==> src/rtl/ice_sl_arbiter_if.sv <==
// rtl/ice_sl_arbiter_if.sv - request/grant/tail bundle between interface blocks and the slave bus arbiter
interface ice_sl_arbiter_if #(
  parameter int NUM_DEV = 7
);
  logic [NUM_DEV-1:0] sl_arb_request;
  logic [NUM_DEV-1:0] sl_arb_grant;
  logic               sl_latch_tail;

  // Requesting interface blocks drive requests and the frame tail
  modport master (
    output sl_arb_request,
    output sl_latch_tail,
    input  sl_arb_grant
  );

  // The arbiter consumes requests/tail and drives the grant vector
  modport slave (
    input  sl_arb_request,
    input  sl_latch_tail,
    output sl_arb_grant
  );
endinterface

==> src/rtl/ice_sl_arbiter.sv <==
// rtl/ice_sl_arbiter.sv - round-robin slave output bus arbiter with frame hold, drain wait and watchdog
module ice_sl_arbiter #(
  parameter int NUM_DEV = 7,
  parameter int OWNER_W = 3
) (
  input  logic               clk,
  input  logic               reset,
  ice_sl_arbiter_if.slave    bus,
  input  logic               tx_idle,
  input  logic [15:0]        timeout_limit,
  output logic               arb_busy,
  output logic [OWNER_W-1:0] arb_owner,
  output logic               timeout_evt,
  output logic [7:0]         grant_count
);

  typedef enum logic [1:0] {
    ST_IDLE  = 2'd0,
    ST_GRANT = 2'd1,
    ST_DRAIN = 2'd2
  } state_e;

  localparam logic [NUM_DEV-1:0] GRANT_ONE = NUM_DEV'(1);
  localparam logic [OWNER_W-1:0] OWNER_RST = OWNER_W'(NUM_DEV - 1);

  state_e             state_q, state_d;
  logic [NUM_DEV-1:0] grant_q, grant_d;
  logic [OWNER_W-1:0] owner_q, owner_d;
  logic [7:0]         count_q, count_d;
  logic [15:0]        wd_q, wd_d;
  logic               evt_q, evt_d;
  logic               busy_q, busy_d;

  logic               pick_valid;
  logic [OWNER_W-1:0] pick_idx;
  logic [OWNER_W-1:0] cand;
  logic               tail_end;
  logic               abort_end;
  logic               wd_hit;

  // Round-robin pick: first active request scanning upward from the last owner
  always_comb begin
    pick_valid = 1'b0;
    pick_idx   = owner_q;
    cand       = owner_q;
    for (int i = 1; i <= NUM_DEV; i++) begin
      cand = OWNER_W'((int'(owner_q) + i) % NUM_DEV);
      if (!pick_valid && bus.sl_arb_request[cand]) begin
        pick_valid = 1'b1;
        pick_idx   = cand;
      end
    end
  end

  // Frame-end conditions; the watchdog only fires with a nonzero limit
  always_comb begin
    tail_end  = bus.sl_latch_tail;
    abort_end = ~|(bus.sl_arb_request & grant_q);
    wd_hit    = (timeout_limit != 16'd0) && (wd_q == timeout_limit);
  end

  // Next-state and registered-output computation for the IDLE/GRANT/DRAIN machine
  always_comb begin
    state_d = state_q;
    grant_d = grant_q;
    owner_d = owner_q;
    count_d = count_q;
    wd_d    = wd_q;
    evt_d   = 1'b0;
    case (state_q)
      ST_IDLE: begin
        grant_d = '0;
        if (pick_valid && tx_idle) begin
          grant_d = GRANT_ONE << pick_idx;
          owner_d = pick_idx;
          count_d = count_q + 8'd1;
          wd_d    = 16'd0;
          state_d = ST_GRANT;
        end
      end
      ST_GRANT: begin
        if (wd_q != 16'hFFFF) begin
          wd_d = wd_q + 16'd1;
        end
        if (tail_end || abort_end || wd_hit) begin
          state_d = ST_DRAIN;
          grant_d = '0;
          // A tail in the same cycle wins: the frame ended normally
          evt_d   = wd_hit && !tail_end;
        end
      end
      ST_DRAIN: begin
        grant_d = '0;
        if (tx_idle) begin
          state_d = ST_IDLE;
        end
      end
      default: begin
        state_d = ST_IDLE;
        grant_d = '0;
      end
    endcase
    busy_d = (state_d != ST_IDLE);
  end

  // State and output registers; reset drops the grant without waiting for a clock
  always_ff @(posedge clk or posedge reset) begin
    if (reset) begin
      state_q <= ST_IDLE;
      grant_q <= '0;
      owner_q <= OWNER_RST;
      count_q <= 8'd0;
      wd_q    <= 16'd0;
      evt_q   <= 1'b0;
      busy_q  <= 1'b0;
    end else begin
      state_q <= state_d;
      grant_q <= grant_d;
      owner_q <= owner_d;
      count_q <= count_d;
      wd_q    <= wd_d;
      evt_q   <= evt_d;
      busy_q  <= busy_d;
    end
  end

  assign bus.sl_arb_grant = grant_q;
  assign arb_busy         = busy_q;
  assign arb_owner        = owner_q;
  assign timeout_evt      = evt_q;
  assign grant_count      = count_q;

endmodule
==> src/flat_wrapper.sv <==
// flat-port wrapper written by rule: the top's interface ports become plain ports
module ice_sl_arbiter_flat 
#(
  parameter int NUM_DEV = 7,
  parameter int OWNER_W = 3
)
  (clk, reset, tx_idle, timeout_limit, arb_busy, arb_owner, timeout_evt, grant_count, bus_sl_arb_request, bus_sl_latch_tail, bus_sl_arb_grant);
  ice_sl_arbiter_if #(.NUM_DEV(NUM_DEV)) bus_i ();
  input  logic clk;
  input  logic reset;
  input  logic tx_idle;
  input  logic [15:0] timeout_limit;
  output logic arb_busy;
  output logic [OWNER_W-1:0] arb_owner;
  output logic timeout_evt;
  output logic [7:0] grant_count;
  input wire logic [$bits(bus_i.sl_arb_request)-1:0] bus_sl_arb_request;
  input wire logic [$bits(bus_i.sl_latch_tail)-1:0] bus_sl_latch_tail;
  output wire logic [$bits(bus_i.sl_arb_grant)-1:0] bus_sl_arb_grant;
  assign bus_i.sl_arb_request = bus_sl_arb_request;
  assign bus_i.sl_latch_tail = bus_sl_latch_tail;
  assign bus_sl_arb_grant = bus_i.sl_arb_grant;
  ice_sl_arbiter #(.NUM_DEV(NUM_DEV), .OWNER_W(OWNER_W)) u_core (.clk(clk), .reset(reset), .bus(bus_i), .tx_idle(tx_idle), .timeout_limit(timeout_limit), .arb_busy(arb_busy), .arb_owner(arb_owner), .timeout_evt(timeout_evt), .grant_count(grant_count));
endmodule
==> config.mk <==
export PLATFORM = ihp-sg13g2
export DESIGN_NAME = ice_sl_arbiter_flat
export DESIGN_NICKNAME = d
export VERILOG_FILES = /design/src/rtl/ice_sl_arbiter_if.sv /design/src/rtl/ice_sl_arbiter.sv /design/src/flat_wrapper.sv
export SDC_FILE = /design/constraint.sdc
export NUM_CORES = 1
export LEC_CHECK = 0
export BUFFER_PORTS_ARGS = -buffer_cell sg13g2_buf_4
export CAP_MARGIN = 25
export CORE_MARGIN = 24
export CORE_UTILIZATION = 54
export CTS_CLUSTER_DIAMETER = 60
export DETAILED_ROUTE_END_ITERATION = 6
export GPL_TIMING_DRIVEN = 0
export PLACE_DENSITY = 0.78
export SYNTH_ARGS = -nofsm -noshare
export SYNTH_HDL_FRONTEND = slang
export SYNTH_SLANG_ARGS = --single-unit
==> constraint.sdc <==
create_clock -name clk -period 2.1 [get_ports clk]
set_clock_uncertainty 0.2 [all_clocks]
set_input_delay 0.21 -clock clk [delete_from_list [all_inputs] [get_ports clk]]
set_output_delay 0.21 -clock clk [all_outputs]
set_load 0.01 [all_outputs]
==> results of run 1 <==
cell families after synthesis:
logic type,Yosys count,synth area share
AND/OR/NAND/NOR,195,0.303
flip-flops,38,0.309
XOR/XNOR,27,0.0650
multiplexers,10,0.0334
buffers and inverters,51,0.0997
AO/OA/AOI/OAI,112,0.190
stage by stage:
stage	setup slack, ns	util	hold WS, ns
final	-0.161	0.762	0.0361
after detailed placement	-0.711	0.634	0.0766
after global routing	-0.283	0.762	0.0306
after floorplan	0.158	-	0.0687
after CTS	-0.0243	0.722	0.0349
after global placement	-0.0554	0.613	0.0748
repair_timing:
| action | 4_1_cts | 5_1_grt |
|---|---|---|
| hold endpoints to repair | 1 | 0 |
| hold buffers | 1 | 0 |
| pin swaps | 33 | 33 |
| cloned | 0 | 0 |
| resized for setup | 66 | 24 |
| setup endpoints to repair | 36 | 36 |
| setup buffers | 51 | 33 |
per-layer routing:
metal   global-route usage  up-vias  routed length [um]
Metal2               0.224     1874                7890
Metal3               0.142      313                7350
Metal4             0.00673        6                1650
Metal5                   0        -                  14
Metal1                   -     1890                   -
sequential cells by signal (all words and copies together), names as in the netlist:
| name | count |
|---|---|
| u_core.arb_busy | 1 |
| u_core.arb_owner | 3 |
| u_core.bus.sl_arb_grant | 7 |
| u_core.grant_count | 8 |
| u_core.state_q | 2 |
| u_core.timeout_evt | 1 |
| u_core.wd_q | 16 |
cell usage in the layout, fill, tap and decap left out, drive strengths merged:
master	n
nand3	17
a21oi	21
a221oi	11
nand2	42
nand3b	9
and2	13
a21o	12
nand2b	16
and3	6
and4	3
nor2	26
dlygate4sd3	1
nor3	12
nand4	11
or2	9
o21ai	54
dfrbpq	38
a22oi	14
or3	6
nor4	14
mux2	9
xnor2	22
nor2b	11
mux4	1
xor2	5
buf	197
inv	13
cell type report:
class | count | share of cell area
Multi-Input combinational cell | 344 | 0.449
Clock inverter | 2 | 0.00133
Timing Repair Buffer | 152 | 0.222
Clock buffer | 9 | 0.0159
Sequential cell | 38 | 0.228
Buffer | 37 | 0.0749
Inverter | 11 | 0.00862
critical path: cells and delay by family, from the launching register on:
family | cells | cell delay (ns)
AO/OA/AOI/OAI | 5 | 0.67
buffers and inverters | 8 | 0.59
flip-flops | 1 | 0.19
AND/OR/NAND/NOR | 3 | 0.47
power groups by stage:
| stage | Sequential (mW) | Clock, mW | Combinational (mW) |
|---|---|---|---|
| floorplan | 1.35 | 0 | 1.76 |
| global placement | 1.34 | 0 | 2.38 |
| detailed placement | 1.35 | 0 | 2.50 |
| CTS | 1.34 | 0.330 | 3.16 |
| global route | 1.36 | 0.358 | 3.95 |
| finish | 1.34 | 0.326 | 3.71 |
how the worst max path moves through the flow:
stage	to	depth (start not counted)	startpoint
finish	u_core.bus.sl_arb_grant[0]	16	u_core.arb_owner[2]
global route	u_core.bus.sl_arb_grant[2]	14	u_core.arb_owner[1]
CTS	u_core.bus.sl_arb_grant[0]	16	u_core.arb_owner[2]
detailed placement	u_core.wd_q[6]	17	u_core.arb_owner[1]
global placement	u_core.wd_q[5]	13	bus_sl_arb_request[3]
floorplan	u_core.wd_q[12]	14	u_core.wd_q[1]
==> impl_metrics.toml, run 1 <==
[placed_design]
placed_cell_area_mm2 = 0.00683
hpwlAfterDp_um = 11400
routabilityCongestion = 0.544
dp.cells = 504
numPortBuffers = 40

[logic_synthesis]
yosysTopAreaCell = "dfrbpq_1"
synth_most_common_cell = "o21ai_1"
ys_types = 37
synth_common_cells = "o21ai_1 (54), nand2_1 (42), dfrbpq_1 (38)"
synthCells = 433
avgSynthCellArea_um2 = 13.9
syn-num-nets = 460
ys_seq_area_frac = 0.309
synth_area_mm2 = 0.00603
synth.top_cell.area_share = 0.309
synth_ff_type = "dfrbpq_1"
ys_seq_elements = 38
synth_area_leaders = "dfrbpq_1 (31%), o21ai_1 (8.1%), xnor2_1 (5.3%), nand2_1 (5.1%), a21oi_1 (3.2%)"
yosys_warnings = 1

[cells_and_area]
n_antenna_cell = 0
regArea_mm2 = 0.00187
drive_gt1_frac = 0.255
multi_input_area_mm2 = 0.00369
n_fill_cell = 456
final_nets = 620
finalNonFillerCells = 593
final_cell_area_mm2 = 0.00821
syn2layout_area_growth_pct = 36.3

[grt]
first_global_vias = 3780
grt_overflow = 0
grt_util_all_layers = 0.0906
grt_first_pass_wirelength_um = 24700
grt_max_degree = 9
antenna_found_initial = 0

[sta]
worst_pin_slew_ns = 0.343
finalCriticalPeriod_ns = 2.26
tns_ns = -2.74
setup_violations = 32
rsz0062_at_grt = "yes"
max_freq_mhz = 442
finalWorstSetupSlack_ns = -0.161
hold_viol = 0
maxSlewHeadroom = 0.863
drv_slew = 0
fanout_violations = 0
layout_worst_path_cycle_share = 1.08

[detailed_routing]
dr.pass1.iters = 5
remaining_drc_errors = 0
vias_per_cell = 6.89
dr.first_iter.drc_count = 501
ant_nets = 0
drt-total-wl_um = 16900
num_vias = 4083
wl_per_cell_um = 28.5

[critical_path]
end_kind = "flip-flop"
crit_chain = "buf_8 > buf_16 > buf_16 > inv_4 > buf_8 > buf_16 > o21ai_1 > nand2_2 > buf_4 > a21oi_2 > buf_1 > and3_2 > a21oi_2 > a221oi_1 > nand3_1 > o21ai_1"
slowest_delay_ns = 0.22
worst_setup_path_start_kind = "flip-flop"
crit_top_cell = "buf_16"
crit_arrival_ns = 2.16
worstSetupPathType = "flip-flop to flip-flop"
r2r_start = "u_core.arb_owner[2]"
worstRegToRegCells = 16
r2r_slack_ns = -0.16
path_max_fanout = 8
crit_required_ns = 2.00
cpMaxStageDelayCell = "o21ai_1"
r2r_end = "u_core.bus.sl_arb_grant[0]"

[clock_network]
cts_root_buf = "buf_4"
cts_buffers = 9
clock_latency_ns = 0.23
cts_tree = "done"
path_clk_slew_ns = 0.04
cts_buffer_depth = 2
ctsHtreeMaxLevel = 3
cts.sinks = 38

[floorplan]
die_area_mm2 = 0.0236
io_pins = 47
die_h_um = 154
die_w_um = 154
rows = 27
start_util = 0.559
tap_cells = 0
core_mm2 = 0.0108

[power_and_ir_drop]
p_leak_nw = 235
pwr-share-clk = 0.061
comb_power_share = 0.689
ir_drop_v = 0.0109
p_seq_frac = 0.250
switching_share = 0.391
switchingPower_mw = 2.10
internal-power_mw = 3.28
power_density_mw_per_mm2 = 655
fin_total_pwr_mw = 5.38

[worst_hold_path]
holdPathStages = 4
hold_start = "tx_idle"
whs_endpoint = "u_core.state_q[1]"
hold_class = "primary input to flip-flop"

[outcome]
status = "complete, but fails checks"
violations = "negative setup slack"

[run]
maxCapViolations = 0
Note: power is estimated with default switching activity, not from simulation.
==> run 2, diff against run 1 <==
--- a/config.mk
+++ b/config.mk
@@ -5,10 +5,11 @@
 export SDC_FILE = /design/constraint.sdc
 export NUM_CORES = 1
 export LEC_CHECK = 0
+export ABC_AREA = 1
 export BUFFER_PORTS_ARGS = -buffer_cell sg13g2_buf_4
 export CAP_MARGIN = 25
 export CORE_MARGIN = 24
-export CORE_UTILIZATION = 54
+export CORE_UTILIZATION = 53
 export CTS_CLUSTER_DIAMETER = 60
 export DETAILED_ROUTE_END_ITERATION = 6
 export GPL_TIMING_DRIVEN = 0
==> impl_metrics.toml, run 2 <==
[logic_synthesis]
ys_seq_area_frac = 0.336
synth.top_cell.area_share = 0.336
synth_area_leaders = "dfrbpq_1 (34%), nand2_1 (12%), inv_1 (6.0%), a21oi_1 (5.6%), o21ai_1 (4.7%)"
synthCells = 447
avgSynthCellArea_um2 = 12.4
synth_common_cells = "nand2_1 (88), inv_1 (61), dfrbpq_1 (38)"
synth_area_mm2 = 0.00554
ys_types = 32
yosysTopAreaCell = "dfrbpq_1"
syn-num-nets = 474
ys_seq_elements = 38
synth_most_common_cell = "nand2_1"
synth_ff_type = "dfrbpq_1"
yosys_warnings = 1

[worst_hold_path]
hold_start = "tx_idle"
holdPathStages = 4
hold_class = "primary input to flip-flop"

[clock_network]
path_clk_slew_ns = 0.05
cts_buffer_depth = 2
cts_root_buf = "buf_4"
ctsHtreeMaxLevel = 3
cts_tree = "done"
clock_latency_ns = 0.23
cts.sinks = 38
cts_buffers = 9

[sta]
worst_pin_slew_ns = 0.441
max_freq_mhz = 426
finalWorstSetupSlack_ns = -0.249
setup_violations = 31
tns_ns = -5.13
maxSlewHeadroom = 0.824
holdWs_ns = 0.0441
drv_slew = 0
rsz0062_at_grt = "yes"
layout_worst_path_cycle_share = 1.12
finalCriticalPeriod_ns = 2.35
hold_viol = 0
fanout_violations = 0

[grt]
grt_first_pass_wirelength_um = 24700
grt_max_degree = 9
antenna_found_initial = 0
grt_overflow = 0
first_global_vias = 3802
grt_util_all_layers = 0.0980

[cells_and_area]
largest_reg_flops = 16
layout_commonest_cell = "buf_1"
final_cell_mix = "buf_1 (137), inv_1 (57), nand2_1 (57)"
n_antenna_cell = 0
regArea_mm2 = 0.00187
finalNonFillerCells = 664
n_fill_cell = 408
final_cell_area_mm2 = 0.00804
drive_gt1_frac = 0.297
multi_input_area_mm2 = 0.00333
top_register = "u_core.wd_q"
syn2layout_area_growth_pct = 45.1
final_nets = 691
post-route-util = 0.804

[floorplan]
core_mm2 = 0.0100
start_util = 0.554
die_area_mm2 = 0.0226
die_h_um = 150
tap_cells = 0
rows = 26
die_w_um = 150
io_pins = 47

[critical_path]
crit_required_ns = 2.00
worst_setup_path_start_kind = "flip-flop"
r2r_end = "u_core.wd_q[11]"
r2r_start = "u_core.wd_q[0]"
endpoint = "u_core.wd_q[11]"
r2r_slack_ns = -0.25
cp-startpoint = "u_core.wd_q[0]"
worstSetupPathType = "flip-flop to flip-flop"
path_max_fanout = 8
crit_arrival_ns = 2.25
worstRegToRegCells = 24
end_kind = "flip-flop"

[power_and_ir_drop]
switching_share = 0.453
power_density_mw_per_mm2 = 704
ir_drop_v = 0.00837
internal-power_mw = 3.10
fin_total_pwr_mw = 5.66
comb_power_share = 0.716
pwr-share-clk = 0.059
p_seq_frac = 0.225
switchingPower_mw = 2.56
p_leak_nw = 192

[placed_design]
hpwlAfterDp_um = 9940
dp.cells = 505
routabilityCongestion = 0.493
numPortBuffers = 46
placed_cell_area_mm2 = 0.00630
pre_cts_slack_ns = -0.976

[detailed_routing]
dr.first_iter.drc_count = 434
remaining_drc_errors = 0
dr.pass1.iters = 4
num_vias = 4075
ant_nets = 0
vias_per_cell = 6.14
wl_per_cell_um = 24.7
highest_layer = "Metal5"
drt-total-wl_um = 16400
drt-metal2-wl_um = 8190
metal4_length_um = 1940
wl_metal3_um = 6270

[outcome]
violations = "negative setup slack"
status = "complete, but fails checks"

[run]
maxCapViolations = 0
==> run 2: cell count changes in the layout (fill, tap and decap cells not counted), moves of 15 or more <==
| cell | previous run | this run |
|---|---|---|
| buf_1 | 86 | 137 |
| buf_2 | 31 | 13 |
| inv_1 | 11 | 57 |
| nand2_1 | 36 | 57 |
| nand2_2 | 6 | 51 |
| nor2_2 | 5 | 20 |
| o21ai_1 | 54 | 29 |
| xnor2_1 | 22 | 7 |
==> run 2: worst min-delay path by stage <==
stage / endpoint / slack, ns
after floorplan: u_core.timeout_evt / 0.07
after global placement: u_core.grant_count[7] / 0.07
after detailed placement: u_core.grant_count[7] / 0.08
after CTS: u_core.state_q[1] / 0.02
after global routing: u_core.state_q[1] / 0.04
final: u_core.state_q[1] / 0.04
==> run 2: cells by family after synthesis <==
| kind of cell | share of synthesized area |
|---|---|
| AO/OA/AOI/OAI | 0.155 |
| XOR/XNOR | 0.0419 |
| buffers and inverters | 0.103 |
| flip-flops | 0.336 |
| AND/OR/NAND/NOR | 0.364 |
==> run 2: worst max-delay path, cell delays in order, from the launching register on <==
cell and delay [ns]:
dfrbpq_2 0.22, and3_1 0.14, buf_2 0.10, inv_4 0.03, nor2_2 0.07, inv_2 0.04, nor2_2 0.07, nand2_2 0.07
nor2_2 0.08, nand2_2 0.06, nor2_2 0.07, nand2_2 0.08, nor2_2 0.08, nand2_2 0.07, nor2_2 0.08, nand2_2 0.07
nor2_2 0.08, a21oi_2 0.09, buf_8 0.09, nor2_2 0.06, buf_8 0.09, buf_16 0.08, a21oi_2 0.04, buf_1 0.10
nor2_1 0.05
==> run 2: area by class of cell <==
class / count / area share
multi-input cells: 335 / 0.414
repair buffers: 208 / 0.268
flip-flops and latches: 38 / 0.233
inverters: 67 / 0.0555
clock buffers: 9 / 0.0162
plain buffers: 5 / 0.0117
clock inverters: 2 / 0.00135
==> run 2: power by group through the flow <==
stage          Clock [mW]  Combinational [mW]  Sequential [mW]
2_1_floorplan           0                2.07             1.28
3_3_place_gp            0                2.68             1.27
5_1_grt             0.363                4.39             1.28
4_1_cts             0.327                3.51             1.28
3_5_place_dp            0                2.76             1.28
6_report            0.333                4.05             1.27
==> run 2: layer usage <==
layer	up-vias	global-route usage
Metal3	294	0.129
Metal1	1927	-
Metal2	1852	0.264
Metal5	-	0
Metal4	2	0.0182
==> run 2: timing repair <==
item / 4_1_cts / 5_1_grt
setup endpoints to repair: 36 / 36
gates resized for setup: 72 / 42
hold endpoints to repair: 1 / 0
hold buffers: 1 / 0
setup buffers: 136 / 35
pin swaps: 44 / 42
==> run 3, diff against run 2 <==
--- a/config.mk
+++ b/config.mk
@@ -8,12 +8,14 @@
 export ABC_AREA = 1
 export BUFFER_PORTS_ARGS = -buffer_cell sg13g2_buf_4
 export CAP_MARGIN = 25
+export CORE_ASPECT_RATIO = 1.5
 export CORE_MARGIN = 24
 export CORE_UTILIZATION = 53
 export CTS_CLUSTER_DIAMETER = 60
 export DETAILED_ROUTE_END_ITERATION = 6
 export GPL_TIMING_DRIVEN = 0
 export PLACE_DENSITY = 0.78
+export SKIP_CTS_REPAIR_TIMING = 1
 export SYNTH_ARGS = -nofsm -noshare
 export SYNTH_HDL_FRONTEND = slang
 export SYNTH_SLANG_ARGS = --single-unit
==> impl_metrics.toml, run 3 (same netlist as run 2, synthesis figures left out) <==
[cells_and_area]
layout_commonest_cell = "nand2_1"
n_fill_cell = 499
top_register = "u_core.wd_q"
final_nets = 607
largest_reg_flops = 16
drive_gt1_frac = 0.264
final_cell_mix = "nand2_1 (71), buf_1 (67), inv_1 (62)"
n_antenna_cell = 0
post-route-util = 0.715
syn2layout_area_growth_pct = 29.6

[critical_path]
path_max_fanout = 8
slowest_delay_ns = 0.19
critPathTopFamily = "simple AND/OR/NAND/NOR gates"
cpMaxStageDelayCell = "dfrbpq_2"
cp-startpoint = "u_core.arb_owner[1]"
end_kind = "flip-flop"
worstRegToRegCells = 20
crit_required_ns = 2.00
critical_path_buf_inv_count = 7
worstSetupPathType = "flip-flop to flip-flop"
endpoint = "u_core.bus.sl_arb_grant[3]"
crit_arrival_ns = 2.39
r2r_end = "u_core.bus.sl_arb_grant[3]"
cp.depth = 20
worst_setup_path_start_kind = "flip-flop"
r2r_slack_ns = -0.39
r2r_start = "u_core.arb_owner[1]"
crit_chain = "buf_8 > buf_16 > nor2_2 > buf_8 > a21oi_2 > nand2_1 > nand3_1 > nand2_2 > o21ai_1 > nor3_2 > o21ai_1 > buf_4 > buf_1 > nor4_2 > buf_2 > buf_2 > nand2_2 > a21oi_2 > nand3_1 > nand2_1"

[sta]
max_freq_mhz = 402
fanout_violations = 0
hold_viol = 0
finalCriticalPeriod_ns = 2.49
maxSlewHeadroom = 0.846
drv_slew = 0
rsz0062_at_grt = "yes"
worst_pin_slew_ns = 0.387
layout_worst_path_cycle_share = 1.19
finalWorstSetupSlack_ns = -0.390
setup_violations = 36

[floorplan]
die_area_mm2 = 0.0228
io_pins = 47
tap_cells = 0
die_h_um = 173
start_util = 0.551
rows = 32
die_w_um = 131
core_mm2 = 0.0100

[placed_design]
hpwlAfterDp_um = 10100
numPortBuffers = 46
routabilityCongestion = 0.512

[clock_network]
clock_latency_ns = 0.22
cts_buffers = 9
path_clk_slew_ns = 0.04
ctsHtreeMaxLevel = 3
cts_buffer_depth = 2
cts.sinks = 38
cts_root_buf = "buf_4"
cts_tree = "done"

[detailed_routing]
wl_per_cell_um = 23.7
dr.pass1.iters = 6
num_vias = 3550
drt-total-wl_um = 13800
vias_per_cell = 6.12
ant_nets = 0
dr.first_iter.drc_count = 362
remaining_drc_errors = 0

[grt]
antenna_found_initial = 0
grt_overflow = 0
grt_first_pass_wirelength_um = 19900
first_global_vias = 3136
grt_util_all_layers = 0.0753
grt_max_degree = 9

[outcome]
status = "complete, but fails checks"
violations = "negative setup slack"

[run]
maxCapViolations = 0

[worst_hold_path]
holdPathStages = 4
hold_class = "primary input to flip-flop"
## run 3: cell type report
class                   instances  area [um2]  area share
repair buffers                123        1400       0.194
multi-input cells             335        3250       0.452
plain buffers                   6         118      0.0164
clock buffers                   9         131      0.0182
inverters                      67         414      0.0576
flip-flops and latches         38        1870       0.260
clock inverters                 2        10.9     0.00152
## run 3: worst min-delay path: stages
cell,delay (ns)
buf_4,0.07
nor3_1,0.04
a21oi_1,0.07
inv_1,0.03
## run 3: how the worst min path moves through the flow
stage	startpoint	to
6_report	tx_idle	u_core.state_q[1]
5_1_grt	tx_idle	u_core.state_q[1]
4_1_cts	bus_sl_latch_tail	u_core.timeout_evt
3_5_place_dp	u_core.grant_count[4]	u_core.grant_count[4]
3_3_place_gp	u_core.grant_count[7]	u_core.grant_count[7]
2_1_floorplan	bus_sl_latch_tail	u_core.timeout_evt
## run 3: layer usage
metal | vias up | wire length (um) | part of all wire | GRT usage
Metal1 | 1757 | - | - | -
Metal2 | 1596 | 7480 | 0.54 | 0.207
Metal3 | 197 | 4810 | 0.35 | 0.0985
Metal4 | 0 | 1460 | 0.11 | 0.00933
Metal5 | - | 0 | 0 | 0
## run 3: stage by stage
step                worst slack [ns]  cell area [um2]  setup TNS (ns)  std cells  hold WS [ns]
finish                        -0.390             7180           -9.77        580        0.0329
global route                  -0.556             7180          -15.15        580        0.0200
CTS                            -1.09             6440          -27.01        516       -0.0829
detailed placement             -1.07             6300          -26.24        505        0.0890
global placement              -0.366             6210           -8.69        493        0.0755
floorplan                     0.0221             5540               0        447        0.0687
Power of run 3 is not shown: default switching activity piles up to over one toggle a cycle in this logic, so the estimate is an artifact.
